Note: the PDK is modified. The flow below ran on ASAP7 with modified .lib files, in which the cells' delays, pin capacitances and power were randomly rescaled. The results are therefore not those of the original ASAP7. The other PDK files (.lef, .gds, wire RC) are unchanged.

### src/rtl/spi_board_sequencer_if.sv
// Board RAM write port driven by the SPI sequencer.
interface spi_board_sequencer_if #(
    parameter int AW = 5
);
    logic          wr_en;
    logic          wr_bank;
    logic [AW-1:0] wr_row;
    logic [AW-1:0] wr_col;
    logic [7:0]    wr_data;

    modport master (
        output wr_en, wr_bank, wr_row, wr_col, wr_data
    );
    modport slave (
        input wr_en, wr_bank, wr_row, wr_col, wr_data
    );
endinterface

### src/rtl/spi_board_sequencer.sv
// Oversampling SPI receiver that writes cell bytes in raster order into a
// double-buffered N x N board RAM and counts mark cells per frame.
module spi_board_sequencer #(
    parameter int         N    = 32,
    parameter logic [7:0] MARK = 8'd74
) (
    input  logic                 clk,
    input  logic                 reset,
    input  logic                 sclk,
    input  logic                 cs,
    input  logic                 sdi,
    input  logic                 clear,
    spi_board_sequencer_if.master ram,
    output logic                 disp_bank,
    output logic                 frame_done,
    output logic [15:0]          num_marks,
    output logic                 busy
);
    localparam int AW = $clog2(N);
    localparam logic [AW-1:0] LAST = AW'(N - 1);

    typedef enum logic [1:0] {
        IDLE,
        RECV,
        WRITE,
        DONE
    } state_t;

    state_t        state;
    logic [1:0]    sclk_q;
    logic [1:0]    cs_q;
    logic [1:0]    sdi_q;
    logic          sclk_d;
    logic [7:0]    shreg;
    logic [2:0]    cnt;
    logic [AW-1:0] row;
    logic [AW-1:0] col;
    logic [15:0]   count;
    logic          shift;

    assign shift = sclk_q[1] & ~sclk_d & ~cs_q[1];

    always_ff @(posedge clk or negedge reset) begin
        if (!reset) begin
            sclk_q <= '0;
            cs_q   <= '1;
            sdi_q  <= '0;
            sclk_d <= 1'b0;
        end else begin
            sclk_q <= {sclk_q[0], sclk};
            cs_q   <= {cs_q[0], cs};
            sdi_q  <= {sdi_q[0], sdi};
            sclk_d <= sclk_q[1];
        end
    end

    always_ff @(posedge clk or negedge reset) begin
        if (!reset) begin
            state       <= IDLE;
            shreg       <= '0;
            cnt         <= '0;
            row         <= '0;
            col         <= '0;
            count       <= '0;
            busy        <= 1'b0;
            frame_done  <= 1'b0;
            num_marks   <= '0;
            disp_bank   <= 1'b0;
            ram.wr_en   <= 1'b0;
            ram.wr_bank <= 1'b1;
            ram.wr_row  <= '0;
            ram.wr_col  <= '0;
            ram.wr_data <= '0;
        end else begin
            ram.wr_en  <= 1'b0;
            frame_done <= 1'b0;
            if (clear) begin
                state <= IDLE;
                busy  <= 1'b0;
                cnt   <= '0;
                row   <= '0;
                col   <= '0;
                count <= '0;
            end else begin
                // Shifter stays live in WRITE/DONE so early bits are kept
                if (shift) begin
                    shreg <= {shreg[6:0], sdi_q[1]};
                    cnt   <= cnt + 3'd1;
                end
                unique case (state)
                    IDLE: begin
                        if (shift) begin
                            state <= RECV;
                            busy  <= 1'b1;
                        end
                    end
                    RECV: begin
                        if (cs_q[1]) begin
                            state <= IDLE;
                            busy  <= 1'b0;
                            cnt   <= '0;
                        end else if (shift && cnt == 3'd7) begin
                            state <= WRITE;
                            busy  <= 1'b0;
                        end
                    end
                    WRITE: begin
                        ram.wr_en   <= 1'b1;
                        ram.wr_row  <= row;
                        ram.wr_col  <= col;
                        ram.wr_data <= shreg;
                        count <= count + 16'(shreg == MARK);
                        if (col == LAST) begin
                            col <= '0;
                            row <= row + AW'(1);
                        end else begin
                            col <= col + AW'(1);
                        end
                        if (row == LAST && col == LAST) begin
                            state <= DONE;
                            busy  <= 1'b0;
                        end else if (cs_q[1]) begin
                            state <= IDLE;
                            busy  <= 1'b0;
                        end else begin
                            state <= RECV;
                            busy  <= 1'b1;
                        end
                    end
                    DONE: begin
                        frame_done  <= 1'b1;
                        num_marks   <= count;
                        count       <= '0;
                        disp_bank   <= ~disp_bank;
                        ram.wr_bank <= disp_bank;
                        row         <= '0;
                        col         <= '0;
                        if (cs_q[1]) begin
                            state <= IDLE;
                            busy  <= 1'b0;
                        end else begin
                            state <= RECV;
                            busy  <= 1'b1;
                        end
                    end
                endcase
            end
        end
    end
endmodule
### src/flat_wrapper.sv
// flat-port wrapper written by rule: the top's interface ports become plain ports
module spi_board_sequencer_flat 
#(
    parameter int         N    = 32,
    parameter logic [7:0] MARK = 8'd74
)
  (clk, reset, sclk, cs, sdi, clear, disp_bank, frame_done, num_marks, busy, ram_wr_en, ram_wr_bank, ram_wr_row, ram_wr_col, ram_wr_data);
  spi_board_sequencer_if ram_i ();
  input  logic clk;
  input  logic reset;
  input  logic sclk;
  input  logic cs;
  input  logic sdi;
  input  logic clear;
  output logic disp_bank;
  output logic frame_done;
  output logic [15:0] num_marks;
  output logic busy;
  output wire logic [$bits(ram_i.wr_en)-1:0] ram_wr_en;
  output wire logic [$bits(ram_i.wr_bank)-1:0] ram_wr_bank;
  output wire logic [$bits(ram_i.wr_row)-1:0] ram_wr_row;
  output wire logic [$bits(ram_i.wr_col)-1:0] ram_wr_col;
  output wire logic [$bits(ram_i.wr_data)-1:0] ram_wr_data;
  assign ram_wr_en = ram_i.wr_en;
  assign ram_wr_bank = ram_i.wr_bank;
  assign ram_wr_row = ram_i.wr_row;
  assign ram_wr_col = ram_i.wr_col;
  assign ram_wr_data = ram_i.wr_data;
  spi_board_sequencer #(.N(N), .MARK(MARK)) u_core (.clk(clk), .reset(reset), .sclk(sclk), .cs(cs), .sdi(sdi), .clear(clear), .ram(ram_i), .disp_bank(disp_bank), .frame_done(frame_done), .num_marks(num_marks), .busy(busy));
endmodule
### config.mk
export PLATFORM = asap7
export DESIGN_NAME = spi_board_sequencer_flat
export DESIGN_NICKNAME = d
export VERILOG_FILES = /design/src/rtl/spi_board_sequencer_if.sv /design/src/rtl/spi_board_sequencer.sv /design/src/flat_wrapper.sv
export SDC_FILE = /design/constraint.sdc
export NUM_CORES = 1
export LEC_CHECK = 0
export BC_NLDM_LIB_FILES = /design/modified/asap7sc7p5t_AO_RVT_FF_nldm_211120.lib /design/modified/asap7sc7p5t_INVBUF_RVT_FF_nldm_220122.lib /design/modified/asap7sc7p5t_OA_RVT_FF_nldm_211120.lib /design/modified/asap7sc7p5t_SIMPLE_RVT_FF_nldm_211120.lib /design/modified/asap7sc7p5t_SEQ_RVT_FF_nldm_220123.lib
export BUFFER_PORTS_ARGS = -buffer_cell BUFx4_ASAP7_75t_R
export CORE_MARGIN = 1
export CORE_UTILIZATION = 54
export CORNER = BC
export CTS_CLUSTER_DIAMETER = 25
export DETAILED_ROUTE_END_ITERATION = 8
export PLACE_DENSITY = 0.82
export SLEW_MARGIN = 20
export SYNTH_ARGS = -nofsm -noshare
export SYNTH_HDL_FRONTEND = slang
export SYNTH_SLANG_ARGS = --single-unit
### constraint.sdc
# times in ps, capacitances in fF
create_clock -name clk -period 280 [get_ports clk]
set_clock_uncertainty 10 [all_clocks]
set_input_delay 70 -clock clk [delete_from_list [all_inputs] [get_ports clk]]
set_output_delay 70 -clock clk [all_outputs]
set_load 5 [all_outputs]
### asap7_excerpts/config.mk
# Excerpt of asap7/config.mk
# A value set with ?= is a default, which the design's own settings replace.
export DONT_USE_CELLS          = *x1p*_ASAP7* *xp*_ASAP7*
export DONT_USE_CELLS          += SDF* ICG*
export PLACE_DENSITY ?= 0.60
export MIN_ROUTING_LAYER       ?= M2
export MIN_CLK_ROUTING_LAYER   ?= M4
export MAX_ROUTING_LAYER       ?= M7
### asap7_excerpts/tech.lef
# Excerpt of asap7/lef/asap7_tech_1x_201209.lef
LAYER M1
  TYPE ROUTING ;
  DIRECTION VERTICAL ;
  PITCH 0.036 ;
  WIDTH 0.018 ;
END M1
LAYER M2
  TYPE ROUTING ;
  DIRECTION HORIZONTAL ;
  WIDTH 0.018 ;
  PITCH 0.045 0.036 ;
END M2
LAYER M3
  TYPE ROUTING ;
  DIRECTION VERTICAL ;
  PITCH 0.036 ;
  WIDTH 0.018 ;
END M3
LAYER M4
  TYPE ROUTING ;
  DIRECTION HORIZONTAL ;
  PITCH 0.048 ;
  WIDTH 0.024 ;
END M4
LAYER M5
  TYPE ROUTING ;
  DIRECTION VERTICAL ;
  PITCH 0.048 ;
  WIDTH 0.024 ;
END M5
LAYER M6
  TYPE ROUTING ;
  DIRECTION HORIZONTAL ;
  PITCH 0.064 ;
  WIDTH 0.032 ;
END M6
LAYER M7
  TYPE ROUTING ;
  DIRECTION VERTICAL ;
  PITCH 0.064 ;
  WIDTH 0.032 ;
  TYPE ROUTING ;
  DIRECTION VERTICAL ;
END M7
# Excerpt of asap7/lef/asap7sc7p5t_28_R_1x_220121a.lef
SITE asap7sc7p5t
  CLASS CORE ;
  SIZE 0.054 BY 0.270 ;
END asap7sc7p5t
### asap7_excerpts/setRC.tcl
# Excerpt of asap7/setRC.tcl
# kohm/um and fF/um, for estimates until the routed wires are extracted.
set_layer_rc -layer M2 -resistance 4.62311E-02 -capacitance 1.84542E-01
set_layer_rc -layer M3 -resistance 3.63251E-02 -capacitance 1.53955E-01
set_layer_rc -layer M4 -resistance 2.03083E-02 -capacitance 1.89434E-01
set_layer_rc -layer M5 -resistance 1.93005E-02 -capacitance 1.71593E-01
set_layer_rc -layer M6 -resistance 1.18619E-02 -capacitance 1.76146E-01
set_layer_rc -layer M7 -resistance 1.25311E-02 -capacitance 1.47030E-01
set_wire_rc -signal -resistance 3.23151E-02 -capacitance 1.73323E-01
set_wire_rc -clock -resistance 5.13971E-02 -capacitance 1.44549E-01
### asap7_excerpts/modified/cells.lib
/* Modified .lib (not the original ASAP7 values) */
/* An excerpt, not the whole library; the values are the modified ones that the flow read. It holds,
   for a selection of cell families, the type with the most total area after synthesis (run 1). Some
   cells of the worst setup path after synthesis (run 1) are included. Delay tables are given for
   some arcs of that path, cut to the rows and columns near its slews and loads. Where several
   tables fit an arc's edges, the slowest sets its delay; tables that set no delay on this path are
   left out. The other tables are samples, cut to their first index points. Units and nominal
   conditions, the same in each file, are given once. Everything else is left out. */
/* /design/modified/asap7sc7p5t_AO_RVT_FF_nldm_211120.lib (modified) */
library (asap7sc7p5t_AO_RVT_FF_nldm_211120) {
  delay_model : table_lookup;
  capacitive_load_unit (1,ff);
  leakage_power_unit : "1pW";
  time_unit : "1ps";
  voltage_unit : "1V";
  input_threshold_pct_fall : 50;
  input_threshold_pct_rise : 50;
  nom_voltage : 0.77;
  output_threshold_pct_fall : 50;
  output_threshold_pct_rise : 50;
  slew_lower_threshold_pct_fall : 10;
  slew_lower_threshold_pct_rise : 10;
  slew_upper_threshold_pct_fall : 90;
  slew_upper_threshold_pct_rise : 90;
  lu_table_template (delay_template_7x7_x1) {
    variable_1 : input_net_transition;
    variable_2 : total_output_net_capacitance;
  }
  cell (AO21x2_ASAP7_75t_R) {
    area : 0.10206;
    pin (Y) {
      direction : output;
      function : "(A1 * A2) + (B)";
      max_capacitance : 92.16;
      timing () {
        related_pin : "B";
        timing_sense : positive_unate;
        timing_type : combinational;
        when : "(!A1 * A2)";
        cell_fall (delay_template_7x7_x1) {
          index_1 ("10, 20, 40");
          index_2 ("2.88, 5.76, 11.52");
          values ( \
            "37.0559, 44.0698, 56.3853", \
            "40.8507, 47.849, 60.0736", \
            "47.4427, 54.5219, 66.9465" \
          );
        }
      }
    }
    pin (A1) {
      direction : input;
      capacitance : 0.718777;
    }
    pin (A2) {
      direction : input;
      capacitance : 0.737247;
    }
    pin (B) {
      direction : input;
      capacitance : 0.737541;
    }
  }
  cell (AOI21x1_ASAP7_75t_R) {
    area : 0.11664;
    leakage_power () {
      value : 88.0639;
    }
    pin (Y) {
      direction : output;
      function : "(!A1 * !B) + (!A2 * !B)";
      max_capacitance : 23.04;
    }
    pin (A1) {
      direction : input;
      capacitance : 1.43816;
    }
    pin (A2) {
      direction : input;
      capacitance : 1.26413;
    }
    pin (B) {
      direction : input;
      capacitance : 1.44028;
    }
  }
}
/* /design/modified/asap7sc7p5t_INVBUF_RVT_FF_nldm_220122.lib (modified) */
library (asap7sc7p5t_INVBUF_RVT_FF_nldm_211120) {
  lu_table_template (delay_template_7x7_x1) {
    variable_1 : input_net_transition;
    variable_2 : total_output_net_capacitance;
  }
  cell (BUFx2_ASAP7_75t_R) {
    area : 0.0729;
    leakage_power () {
      value : 87.8484;
    }
    pin (Y) {
      direction : output;
      function : "A";
      max_capacitance : 92.16;
      timing () {
        related_pin : "A";
        timing_sense : positive_unate;
        timing_type : combinational;
        cell_rise (delay_template_7x7_x1) {
          index_1 ("5, 10, 20");
          index_2 ("1.44, 2.88");
          values ( \
            "16.6829, 19.6895", \
            "18.6875, 21.6865", \
            "22.24, 25.2203" \
          );
        }
      }
    }
    pin (A) {
      direction : input;
      capacitance : 0.600124;
    }
  }
  cell (INVx1_ASAP7_75t_R) {
    area : 0.04374;
    leakage_power () {
      value : 34.247;
    }
    pin (Y) {
      direction : output;
      function : "!A";
      max_capacitance : 46.08;
      timing () {
        related_pin : "A";
        timing_sense : negative_unate;
        timing_type : combinational;
        cell_rise (delay_template_7x7_x1) {
          index_1 ("5, 10, 20");
          index_2 ("0.72, 1.44, 2.88");
          values ( \
            "6.07471, 8.38454, 12.9075", \
            "7.80342, 10.3514, 14.8541", \
            "10.2499, 13.6344, 18.9677" \
          );
        }
      }
    }
    pin (A) {
      direction : input;
      capacitance : 0.74525;
    }
  }
}
/* /design/modified/asap7sc7p5t_OA_RVT_FF_nldm_211120.lib (modified) */
library (asap7sc7p5t_OA_RVT_FF_nldm_211120) {
  lu_table_template (delay_template_7x7_x1) {
    variable_1 : input_net_transition;
    variable_2 : total_output_net_capacitance;
  }
  power_lut_template (power_template_7x7_x1) {
    variable_1 : input_transition_time;
    variable_2 : total_output_net_capacitance;
  }
  cell (OA21x2_ASAP7_75t_R) {
    area : 0.10206;
    leakage_power () {
      value : 108.922;
    }
    pin (Y) {
      direction : output;
      function : "(A1 * B) + (A2 * B)";
      max_capacitance : 92.16;
      timing () {
        related_pin : "A1";
        timing_sense : positive_unate;
        timing_type : combinational;
        cell_rise (delay_template_7x7_x1) {
          index_1 ("5, 10, 20");
          index_2 ("1.44, 2.88");
          values ( \
            "22.8811, 26.5833", \
            "25.0192, 28.7222", \
            "29.1183, 32.7832" \
          );
        }
      }
      internal_power () {
        related_pin : "B";
        when : "(!A1 * A2)";
        rise_power (power_template_7x7_x1) {
          index_1 ("5, 10");
          index_2 ("1.44, 2.88");
          values ( \
            "0.39798, 0.416398", \
            "0.387166, 0.404361" \
          );
        }
      }
    }
    pin (A1) {
      direction : input;
      capacitance : 0.630724;
    }
    pin (A2) {
      direction : input;
      capacitance : 0.66146;
    }
    pin (B) {
      direction : input;
      capacitance : 0.649047;
    }
  }
}
/* /design/modified/asap7sc7p5t_SIMPLE_RVT_FF_nldm_211120.lib (modified) */
library (asap7sc7p5t_SIMPLE_RVT_FF_nldm_250407) {
  lu_table_template (delay_template_7x7) {
    variable_1 : input_net_transition;
    variable_2 : total_output_net_capacitance;
  }
  power_lut_template (power_template_7x7) {
    variable_1 : input_transition_time;
    variable_2 : total_output_net_capacitance;
  }
  cell (AND2x2_ASAP7_75t_R) {
    area : 0.08748;
    pin (Y) {
      direction : output;
      function : "(A * B)";
      max_capacitance : 92.16;
      timing () {
        related_pin : "B";
        timing_sense : positive_unate;
        timing_type : combinational;
        cell_rise (delay_template_7x7) {
          index_1 ("10, 20");
          index_2 ("1.44, 2.88, 5.76");
          values ( \
            "18.4085, 21.2841, 26.2653", \
            "21.4751, 24.3492, 29.354" \
          );
        }
      }
    }
    pin (A) {
      direction : input;
      capacitance : 0.695598;
    }
    pin (B) {
      direction : input;
      capacitance : 0.709724;
    }
  }
  cell (AND3x1_ASAP7_75t_R) {
    area : 0.08748;
    cell_leakage_power : 90.2752;
    leakage_power () {
      value : 90.2752;
    }
    pin (Y) {
      direction : output;
      function : "(A * B * C)";
      max_capacitance : 46.08;
    }
    pin (A) {
      direction : input;
      capacitance : 0.803586;
    }
    pin (B) {
      direction : input;
      capacitance : 0.75331;
    }
    pin (C) {
      direction : input;
      capacitance : 0.793863;
    }
  }
  cell (NAND2x1_ASAP7_75t_R) {
    area : 0.08748;
    cell_leakage_power : 100.771;
    leakage_power () {
      value : 100.771;
    }
    pin (Y) {
      direction : output;
      function : "(!A) + (!B)";
      max_capacitance : 46.08;
      timing () {
        related_pin : "A";
        timing_sense : negative_unate;
        timing_type : combinational;
        cell_rise (delay_template_7x7) {
          index_1 ("5, 10, 20");
          index_2 ("0.72, 1.44, 2.88");
          values ( \
            "8.37534, 10.5378, 14.7412", \
            "10.1455, 12.3209, 16.5529", \
            "13.2778, 15.8662, 20.2651" \
          );
        }
      }
      internal_power () {
        related_pin : "B";
        rise_power (power_template_7x7) {
          index_1 ("5, 10");
          index_2 ("0.72, 1.44");
          values ( \
            "0.406617, 0.444564", \
            "0.370859, 0.403782" \
          );
        }
      }
    }
    pin (A) {
      direction : input;
      capacitance : 1.0574;
    }
    pin (B) {
      direction : input;
      capacitance : 1.05894;
    }
  }
  cell (NOR2x1_ASAP7_75t_R) {
    area : 0.08748;
    cell_leakage_power : 60.5522;
    leakage_power () {
      value : 60.5522;
    }
    pin (Y) {
      direction : output;
      function : "(!A * !B)";
      max_capacitance : 46.08;
      timing () {
        related_pin : "A";
        timing_sense : negative_unate;
        timing_type : combinational;
        cell_rise (delay_template_7x7) {
          index_1 ("5, 10, 20");
          index_2 ("0.72, 1.44");
          values ( \
            "8.71783, 11.145", \
            "10.2837, 12.7884", \
            "12.3011, 15.2874" \
          );
        }
      }
    }
    pin (A) {
      direction : input;
      capacitance : 1.20928;
    }
    pin (B) {
      direction : input;
      capacitance : 1.22565;
    }
  }
  cell (OR3x1_ASAP7_75t_R) {
    area : 0.08748;
    cell_leakage_power : 117.947;
    leakage_power () {
      value : 117.947;
    }
    pin (Y) {
      direction : output;
      function : "(A) + (B) + (C)";
      max_capacitance : 46.08;
      timing () {
        related_pin : "A";
        timing_sense : positive_unate;
        timing_type : combinational;
        cell_fall (delay_template_7x7) {
          index_1 ("20, 40, 80");
          index_2 ("0.72, 1.44");
          values ( \
            "34.664, 38.6718", \
            "41.6571, 45.8008", \
            "52.0548, 56.2823" \
          );
        }
      }
    }
    pin (A) {
      direction : input;
      capacitance : 0.640621;
    }
    pin (B) {
      direction : input;
      capacitance : 0.600923;
    }
    pin (C) {
      direction : input;
      capacitance : 0.633343;
    }
  }
  cell (TIEHIx1_ASAP7_75t_R) {
    area : 0.04374;
    cell_leakage_power : 1.15889;
    leakage_power () {
      value : 1.15889;
    }
    pin (H) {
      direction : output;
      function : "1";
    }
  }
  cell (XOR2x2_ASAP7_75t_R) {
    area : 0.16038;
    cell_leakage_power : 252.352;
    leakage_power () {
      value : 252.352;
    }
    pin (Y) {
      direction : output;
      function : "(A * !B) + (!A * B)";
      max_capacitance : 92.16;
      timing () {
        related_pin : "B";
        timing_sense : non_unate;
        timing_type : combinational;
        cell_rise (delay_template_7x7) {
          index_1 ("20, 40");
          index_2 ("1.44, 2.88");
          values ( \
            "47.9154, 52.3489", \
            "55.4001, 59.8138" \
          );
        }
      }
    }
    pin (A) {
      direction : input;
      capacitance : 1.04562;
    }
    pin (B) {
      direction : input;
      capacitance : 1.13583;
    }
  }
}
/* /design/modified/asap7sc7p5t_SEQ_RVT_FF_nldm_220123.lib (modified) */
library (asap7sc7p5t_SEQ_RVT_FF_nldm_220123) {
  lu_table_template (delay_template_7x7) {
    variable_1 : input_net_transition;
    variable_2 : total_output_net_capacitance;
  }
  power_lut_template (passive_power_template_7x1) {
    variable_1 : input_transition_time;
  }
  cell (DFFASRHQNx1_ASAP7_75t_R) {
    area : 0.37908;
    leakage_power () {
      value : 198.298;
    }
    pin (QN) {
      direction : output;
      function : "IQN";
      max_capacitance : 46.08;
      timing () {
        related_pin : "CLK";
        timing_sense : non_unate;
        timing_type : rising_edge;
        cell_fall (delay_template_7x7) {
          index_1 ("5, 10");
          index_2 ("2.88, 5.76, 11.52");
          values ( \
            "63.1214, 76.1264, 97.0997", \
            "65.1976, 78.1986, 99.1711" \
          );
        }
      }
    }
    pin (CLK) {
      direction : input;
      capacitance : 0.623908;
      internal_power () {
        when : "(!D * !RESETN * !SETN * !QN)";
        rise_power (passive_power_template_7x1) {
          index_1 ("5, 10, 20");
          values ( \
            "0.538545, 0.530753, 0.523205" \
          );
        }
      }
    }
    pin (D) {
      direction : input;
      capacitance : 0.773052;
    }
    pin (RESETN) {
      direction : input;
      capacitance : 0.995607;
    }
    pin (SETN) {
      direction : input;
      capacitance : 1.44393;
    }
    ff (IQN,IQNN) {
      clear : "!SETN";
      clocked_on : "CLK";
      next_state : "!D";
      preset : "!RESETN";
    }
  }
}
Results with the modified .lib:
======== The excerpt's cells in the synthesized netlist (run 1) ========
cells by type
  cell                           number  total area (µm²)
  DFFASRHQNx1                    85      32.222
  OA21x2                         47      4.797
  NAND2x1                        43      3.762
  INVx1                          65      2.843
  OR3x1                          23      2.012
  AND3x1                         21      1.837
  AND2x2                         14      1.225
  BUFx2                          16      1.166
  XOR2x2                         5       0.802
  AOI21x1                        5       0.583
  NOR2x1                         6       0.525
  AO21x2                         2       0.204
  TIEHIx1                        1       0.044
  types not in the excerpt (22)  70      7.917
  all cells                      403     59.938

======== Slew, load and delay along the worst setup path after synthesis (run 1) ========
Ideal clock, no wire load.
start of the path
  path kind ............................... reg2reg
  launch clock arrival .................... 0.0 ps
arcs
  cell         arc        edges         input transition (ps)  output load (fF)  arc delay (ps)  output arrival (ps)
  DFFASRHQNx1  CLK to QN  rise to fall  0.0                    4.77              69.6            69.6
  OR3x1        A to Y     fall to fall  48.3                   1.25              46.9            116.4
  AO21x2       B to Y     fall to fall  19.0                   5.37              46.5            163.0
  OR4x1        C to Y     fall to fall  31.1                   2.97              58.5            221.4
  XOR2x2       B to Y     fall to rise  34.1                   0.71              51.0            272.4
  AND2x2       B to Y     rise to rise  12.5                   0.77              17.9            290.2
at the end point
  data arrival time ....................... 290.2 ps
  required time ........................... 250.0 ps
  path slack .............................. -40.2 ps

Results with the modified .lib:
==> flow_summary.toml, run 1 <==
[yosys]
postSynthCellCount = 403
synth_seq_cells = 85
synth_flop_cell = "DFFASRHQNx1_ASAP7_75t_R"
part_of_the_yosys_area_used_for_sequential_elements = 0.538
ys_types = 35
yosys_warnings = 1
syn-mean-instance-area_um2 = 0.149
async_flop_share = 1.00
post_synth_instance_area_um2 = 59.9

[sta]
max-slew-margin-rel = 0.660
post-route-min-period_ps = 301
timing.final.setup_violations = 13
rsz_0062_raised_after_global_routing = "yes"
fmax_ghz = 3.32
final-max-slew-violation-count = 0
hold_violations = 0
tightestPinTransition_ps = 109
setup_ws_final_ps = -21.4
post_route_fraction_of_the_period_consumed_by_the_critical_path = 1.08

[floorplanning]
start_util = 0.558
dieHeight_um = 12.5
top_level_ports = 45
floorplan.die_area_um2 = 157
rows = 38
core-area_um2 = 107
die_width_um = 12.5

[finish]
instances_no_fill = 698
finish.net_count = 624
multiInputGateArea_um2 = 23.5
layout.area.seq_um2 = 32.2
fillerInstances = 540
drive_gt1_frac = 0.402
mostFrequentLayoutCells = "DFFASRHQNx1_ASAP7_75t_R (85), TIEHIx1_ASAP7_75t_R (85), BUFx3_ASAP7_75t_R (79)"
antenna_cells = 0
syn_to_final_growth_pct = 32.5
final_cell_area_um2 = 79.4

[placement]
post_dp_cell_area_um2 = 75.7
hpwl_um = 875
gp_congestion = 0.564
place.port_buffers = 44
placed_cells_incl_taps = 662
pre_cts_ws_ps = -31.2

[grt]
grt.overflow.total = 0
grt_max_degree = 34
via_count_of_the_first_global_routing_pass = 4062
first_pass_grt_wire_length_um = 1880
grtUsageTotal = 0.0949

[job]
max_cap_viol_count = 0

[worst_setup_path]
critical-path-slowest-cell = "DFFASRHQNx1_ASAP7_75t_R"
cp_slowest_stage_delay_ps = 72
setup.worst_path.class = "reg2reg"
cp_max_fo = 7
critPathArrivalTime_ps = 342
required_time_at_the_worst_slack_endpoint_ps = 321
path_cells = "INVx2 > OR4x2 > OR5x1 > XOR2x2 > AND2x2"
critical_path_buf_inv_count = 1
start_kind = "flop"
crit_family = "simple AND/OR/NAND/NOR gates"
setup.worst_path.end_class = "flop"

[detailed_routing]
detail_route.drc_violations = 0
antenna_violating_nets_post_route = 0
route.detailed.wl_per_inst_um = 1.66
post_drt_via_cell_ratio = 6.34
routed_wirelength_um = 1160
iteration_count_of_the_initial_detailed_routing_pass = 4
dr.first_iter.drc_count = 95
num_vias = 4425

[status]
failing_checks = "negative setup slack"
status = "complete, but fails checks"

[clock_network]
cts_root_buf = "BUFx2_ASAP7_75t_R"
cts_made_buffers = 9
clockBufferDepth = 2
clock_latency_reported_for_the_late_side_of_the_worst_skew_pair_ps = 69
path_clk_slew_ps = 45
cts_tree = "done"
clkSinkCount = 85
ctsHtreeMaxLevel = 3

[pwr]
power.leakage_nw = 49.2
pnr_total_power_w = 0.00223
pwr_dens_nw_per_um2 = 28100
vdd_ir_drop_max_mv = 16.4

[min_path]
worstHoldPathType = "in2async"
==> state kept, by name, indices dropped and copies added (netlist names) <==
name                flops
u_core.busy             1
u_core.cnt              3
u_core.col              5
u_core.count           16
u_core.cs_q             2
u_core.disp_bank        1
u_core.frame_done       1
u_core.num_marks       16
u_core.ram.wr_bank      1
u_core.ram.wr_col       5
u_core.ram.wr_data      8
u_core.ram.wr_en        1
u_core.ram.wr_row       5
u_core.row              5
u_core.sclk_d           1
u_core.sclk_q           2
u_core.sdi_q            2
u_core.shreg            8
u_core.state            2
==> stage by stage <==
step                 util  TNS (ps)  hold slack (ps)
floorplan               -      -142             25.2
global placement    0.704      -350             32.8
detailed placement  0.704      -422             33.4
CTS                 0.727      -129             2.83
global route        0.739      -225             5.09
finish              0.739      -156             7.93
==> layout make-up <==
cell class	instances	share of cell area
Tap cell	76	0.0279
Tie cell	85	0.0468
Sequential cell	85	0.406
Inverter	70	0.0395
Multi-Input combinational cell	230	0.296
Timing Repair Buffer	137	0.163
Clock buffer	13	0.0191
Clock inverter	2	0.00202
==> worst paths after layout <==
check                                 start                   end  slack (ps)  cells after the start
setup reg to reg            u_core.shreg[4]       u_core.count[6]         -21                      5
min in group clk                        sdi       u_core.sdi_q[0]          20                      3
setup / recovery            u_core.shreg[4]       u_core.count[6]         -21                      5
hold / removal                        reset  u_core.num_marks[11]           8                      2
hold reg to reg            u_core.sclk_q[1]         u_core.sclk_d          31                      1
max in group asynchronous             reset       u_core.shreg[0]         165                      3
==> where the power goes <==
| group | total, W | internal [W] | switching [W] |
|---|---|---|---|
| logic | 0.000936 | 0.000558 | 0.000378 |
| registers | 0.000901 | 0.000857 | 0.0000443 |
| clock network | 0.000391 | 0.000208 | 0.000182 |
==> cell families (layout without fill, tap and decap cells) <==
logic type,count (synthesis),after routing,synth area share
xor+xnor,8,8,0.0214
compound gates,81,81,0.148
flops,85,85,0.538
simple gates,141,141,0.219
other cells,1,85,0.000730
buf+inv,87,222,0.0732
==> per-layer routing <==
layer	share of wire	track usage	vias to the layer above	wire (µm)
M1	-	-	1673	-
M2	0.33	0.203	2416	386
M3	0.54	0.203	285	619
M4	0.096	0.0271	51	111
M5	0.034	0.0315	0	39
M6	0	0	0	0
M7	0	0	-	0
==> synth_stat cells, drive strengths merged (6+ instances only) <==
cell type | count | area [µm²]
DFFASRHQN | 85 | 32.2
INV | 70 | 3.13
OA21 | 47 | 4.80
NAND2 | 43 | 3.76
OR3 | 25 | 2.22
AND3 | 21 | 1.84
BUF | 17 | 1.25
AND2 | 14 | 1.22
OAI21 | 11 | 1.28
OR4 | 9 | 0.948
OR5 | 9 | 1.06
AO21 | 7 | 0.642
NOR2 | 6 | 0.525
==> repair_timing <==
item / CTS / global route
gates resized for setup: 0 / 3
hold buffers: 4 / 3
setup buffers: 5 / 9
endpoints found under the hold margin: 17 / 3
setup endpoints to repair: 14 / 30
pin swaps: 11 / 9
No activity file was read; power rests on OpenSTA's default activity.
==> run 2, diff against run 1 <==
BUFFER_PORTS_ARGS = -buffer_cell BUFx2_ASAP7_75t_R   (was -buffer_cell BUFx4_ASAP7_75t_R)
Results with the modified .lib:
==> flow_summary.toml, run 2 (synthesized netlist as in run 1, its figures left out) <==
[status]
status = "complete, but fails checks"
failing_checks = "negative setup slack"

[sta]
max-slew-margin-rel = 0.672
fmax_ghz = 3.32
final-max-slew-violation-count = 0
rsz_0062_raised_after_global_routing = "yes"
timing.final.setup_violations = 13
tightestPinTransition_ps = 105
final.setup.tns_ps = -166
post-route-min-period_ps = 302
setup_ws_final_ps = -21.5
post_route_fraction_of_the_period_consumed_by_the_critical_path = 1.08
hold_violations = 0

[pwr]
power.leakage_nw = 46.4
pwr_dens_nw_per_um2 = 25900
vdd_ir_drop_max_mv = 15.4
p_int_w = 0.00141
seq_power_share = 0.452
power.combinational.fraction = 0.407
swShare = 0.293
power.clock.fraction = 0.141
power.net_switching_w = 0.000584
pnr_total_power_w = 0.00199

[worst_setup_path]
worst_r2r_endpoint = "u_core.count[6]"
reg2reg_slack_ps = -22
setup.worst_path.class = "reg2reg"
crit_family = "simple AND/OR/NAND/NOR gates"
start_kind = "flop"
worst_reg2reg_path_startpoint = "u_core.shreg[4]"
timing.reg2reg.worst_path_depth = 5
path_cells = "INVx2 > OR4x2 > OR5x1 > XOR2x2 > AND2x2"
required_time_at_the_worst_slack_endpoint_ps = 319
setup.worst_path.end_class = "flop"
cp_slowest_stage_delay_ps = 71
critical_path_buf_inv_count = 1
critical-path-slowest-cell = "DFFASRHQNx1_ASAP7_75t_R"
critPathArrivalTime_ps = 340
cp_max_fo = 7

[detailed_routing]
route.detailed.wl_per_inst_um = 1.60
routed_wirelength_um = 1100
antenna_violating_nets_post_route = 0
num_vias = 4364
post_drt_via_cell_ratio = 6.33
detail_route.drc_violations = 0
dr.first_iter.drc_count = 77
iteration_count_of_the_initial_detailed_routing_pass = 4

[floorplanning]
dieHeight_um = 12.5
top_level_ports = 45
floorplan.die_area_um2 = 157
die_width_um = 12.5
start_util = 0.558
rows = 38
core-area_um2 = 107

[finish]
fillerInstances = 509
layout.area.seq_um2 = 32.2
final_cell_area_um2 = 77.0
multiInputGateArea_um2 = 23.5
mostFrequentLayoutCells = "DFFASRHQNx1_ASAP7_75t_R (85), TIEHIx1_ASAP7_75t_R (85), BUFx3_ASAP7_75t_R (71)"
antenna_cells = 0
finish.net_count = 617
drive_gt1_frac = 0.395
syn_to_final_growth_pct = 28.4
biggestRegsByFlops = "u_core.count x16, u_core.num_marks x16"

[grt]
via_count_of_the_first_global_routing_pass = 4116
grt.overflow.total = 0
grtUsageTotal = 0.0912
grt_max_degree = 30
first_pass_grt_wire_length_um = 1840

[clock_network]
cts_tree = "done"
path_clk_slew_ps = 42
ctsHtreeMaxLevel = 3
cts_root_buf = "BUFx2_ASAP7_75t_R"
clockBufferDepth = 2
clkSinkCount = 85
clock_latency_reported_for_the_late_side_of_the_worst_skew_pair_ps = 67
cts_made_buffers = 9

[placement]
hpwl_um = 857
place.port_buffers = 44
pre_cts_ws_ps = -12.2
gp_congestion = 0.584
post_dp_cell_area_um2 = 74.6

[min_path]
worstHoldPathType = "in2async"

[job]
max_cap_viol_count = 0
-- run 2: power by group through the flow --
stage / Sequential [W] / Clock [W] / Combinational, W
floorplan: 0.000921 / 0 / 0.000543
global placement: 0.000920 / 0 / 0.000797
detailed placement: 0.000922 / 0 / 0.000802
CTS: 0.000902 / 0.000283 / 0.000810
global route: 0.000907 / 0.000296 / 0.000836
finish: 0.000901 / 0.000281 / 0.000810
-- run 2: area by class of cell --
type	count	share of cell area
sequential	85	0.419
clock inverter	1	0.00114
tie	85	0.0483
tap	76	0.0288
inverter	70	0.0409
timing repair buffer	130	0.144
multi-input combinational	230	0.305
clock buffer	12	0.0131
-- run 2: repair_timing --
| item | in CTS | in global routing |
|---|---|---|
| setup buffers | 2 | 3 |
| pin swaps | 11 | 9 |
| cloned | 0 | 1 |
| gates resized for setup | 1 | 3 |
| hold endpoints to repair | 24 | 2 |
| hold buffers | 5 | 2 |
| setup endpoints to repair | 30 | 33 |
-- run 2: per-layer routing --
layer | up-vias | track usage | wire, µm
M5 | 0 | 0.0307 | 45
M3 | 276 | 0.191 | 565
M4 | 50 | 0.0245 | 117
M7 | - | 0 | 0
M2 | 2381 | 0.202 | 376
M6 | 0 | 0 | 0
M1 | 1657 | - | -
-- run 2: per-stage QoR --
step / hold slack, ps / instances / util
floorplan: 25.2 / 487 / -
global placement: 33.1 / 663 / 0.695
detailed placement: 33.6 / 663 / 0.695
CTS: 0.121 / 683 / 0.710
global route: 3.20 / 689 / 0.716
finish: 4.79 / 689 / 0.716
-- run 2: worst max path at each step --
stage	startpoint	endpoint	slack (ps)	depth (start not counted)
global placement	clear	u_core.count[8]	-10	7
global route	u_core.shreg[5]	u_core.count[6]	-25	5
detailed placement	clear	u_core.count[8]	-12	7
finish	u_core.shreg[4]	u_core.count[6]	-22	5
floorplan	u_core.col[0]	u_core.row[2]	-36	5
CTS	u_core.shreg[4]	u_core.count[6]	-19	5
==> run 3, diff against run 2 <==
CELL_PAD_IN_SITES_DETAIL_PLACEMENT = 1   (was default)
CELL_PAD_IN_SITES_GLOBAL_PLACEMENT = 1   (was default)
CORE_MARGIN = 1.2   (was 1)
CORE_UTILIZATION = 44   (was 54)
RECOVER_POWER = 100   (was default)
Results with the modified .lib:
==> flow_summary.toml, run 3 (synthesized netlist as in run 1, its figures left out) <==
[status]
status = "complete, but fails checks"
failing_checks = "negative setup slack"

[clock_network]
ctsHtreeMaxLevel = 3
clock_latency_reported_for_the_late_side_of_the_worst_skew_pair_ps = 67
path_clk_slew_ps = 29
clockBufferDepth = 2
cts_tree = "done"
cts_root_buf = "BUFx4_ASAP7_75t_R"
cts_made_buffers = 9
clkSinkCount = 85

[sta]
fmax_ghz = 3.35
tightestPinTransition_ps = 149
final-max-slew-violation-count = 0
max-slew-margin-rel = 0.536
finalHoldWorstSlack_ps = 19.6
post_route_fraction_of_the_period_consumed_by_the_critical_path = 1.07
timing.final.setup_violations = 17
rsz_0062_raised_after_global_routing = "yes"
hold_violations = 0
final.setup.tns_ps = -152
post-route-min-period_ps = 299
setup_ws_final_ps = -18.5

[worst_setup_path]
required_time_at_the_worst_slack_endpoint_ps = 331
worstSetupPathDepth = 5
cp_max_fo = 6
setup.worst_path.end_class = "flop"
cp_slowest_stage_delay_ps = 69
critical_path_buf_inv_count = 1
start_kind = "flop"
setup.worst_path.class = "reg2reg"
worst_reg2reg_path_startpoint = "u_core.shreg[4]"
reg2reg_slack_ps = -19
crit_family = "simple AND/OR/NAND/NOR gates"
path_cells = "INVx2 > OR4x2 > OR3x2 > OR5x1 > OA211x2"
critPathArrivalTime_ps = 350
worst_r2r_endpoint = "u_core.count[9]"
timing.reg2reg.worst_path_depth = 5
critical-path-slowest-cell = "DFFASRHQNx1_ASAP7_75t_R"

[placement]
place.port_buffers = 44
hpwl_um = 949
post_dp_cell_area_um2 = 74.8
gp_congestion = 0.539
placed_cells_incl_taps = 669

[min_path]
timing.hold.worst.start = "sdi"
timing.hold.worst_endpoint = "u_core.sdi_q[0]"
min_path_cells = 3
worstHoldPathType = "in2reg"

[finish]
final_cell_area_um2 = 77.4
syn_to_final_growth_pct = 29.1
biggestRegsByFlops = "u_core.count x16, u_core.num_marks x16"
multiInputGateArea_um2 = 23.3
layout.area.seq_um2 = 32.2
antenna_cells = 0
finish.net_count = 619
instances_no_fill = 700
fillerInstances = 974
finish.utilization = 0.588
mostFrequentLayoutCells = "DFFASRHQNx1_ASAP7_75t_R (85), TIEHIx1_ASAP7_75t_R (85), BUFx3_ASAP7_75t_R (66)"
drive_gt1_frac = 0.390

[floorplanning]
core-area_um2 = 132
rows = 42
dieHeight_um = 14.1
start_util = 0.455
floorplan.die_area_um2 = 198
top_level_ports = 45
die_width_um = 14.1

[pwr]
vdd_ir_drop_max_mv = 10.2
pwr_dens_nw_per_um2 = 27100
power.leakage_nw = 46.6

[detailed_routing]
iteration_count_of_the_initial_detailed_routing_pass = 2
routed_wirelength_um = 1230
route.detailed.wl_per_inst_um = 1.76
detail_route.drc_violations = 0
num_vias = 4387
antenna_violating_nets_post_route = 0
post_drt_via_cell_ratio = 6.27
dr.first_iter.drc_count = 104

[grt]
grt_max_degree = 30
grtUsageTotal = 0.0784
grt.overflow.total = 0
first_pass_grt_wire_length_um = 1970
via_count_of_the_first_global_routing_pass = 4190

[job]
max_cap_viol_count = 0
-- run 3: cell type report --
class,count,area share
sequential,85,0.416
multi-input combinational,230,0.301
timing repair buffer,132,0.142
tie,85,0.0480
inverter,70,0.0405
tap,84,0.0317
clock buffer,10,0.0160
clock inverter,4,0.00415
-- run 3: worst max-delay path by stage --
stage                            end  slack [ps]             from
detailed placement   u_core.count[7]         -24            clear
finish               u_core.count[9]         -19  u_core.shreg[4]
floorplan              u_core.row[2]         -36    u_core.col[0]
global route        u_core.count[13]         -22  u_core.shreg[4]
CTS                  u_core.count[8]         -16  u_core.shreg[2]
global placement     u_core.count[7]         -19            clear
-- run 3: repair_timing --
action	CTS	global route
hold buffers	4	3
setup endpoints to repair	12	19
endpoints found under the hold margin	13	3
setup buffers	4	6
gates resized for setup	0	1
pin swaps	9	15
-- run 3: power by group --
part           switching, W  internal, W  total, W  leakage, nW
sequential        0.0000462     0.000856  0.000902         9.81
clock              0.000183     0.000189  0.000372         1.26
combinational      0.000375     0.000444  0.000819         35.5
total              0.000604      0.00149   0.00209         46.6
-- run 3: routing by layer --
layer  wire length (µm)  share of wire  GRT usage  up-vias
M3                  644           0.52      0.166      196
M2                  475           0.39      0.169     2489
M5                   37          0.030     0.0282        0
M4                   76          0.062     0.0204       40
M1                    -              -          -     1662
M6                    0              0          0        0
M7                    0              0          0        -
-- run 3: metrics by stage --
stage / setup WS [ps] / total power [W]
final: -18.5 / 0.00209
after global routing: -22.0 / 0.00214
after CTS: -15.8 / 0.00210
after detailed placement: -24.0 / 0.00173
after global placement: -18.9 / 0.00172
after floorplan: -35.7 / 0.00146
-- run 3: worst register-to-register path: stages (launching register included) --
cell and delay [ps]:
DFFASRHQNx1_ASAP7_75t_R 69, INVx2_ASAP7_75t_R 11, OR4x2_ASAP7_75t_R 63, OR3x2_ASAP7_75t_R 54, OR5x1_ASAP7_75t_R 45, OA211x2_ASAP7_75t_R 41
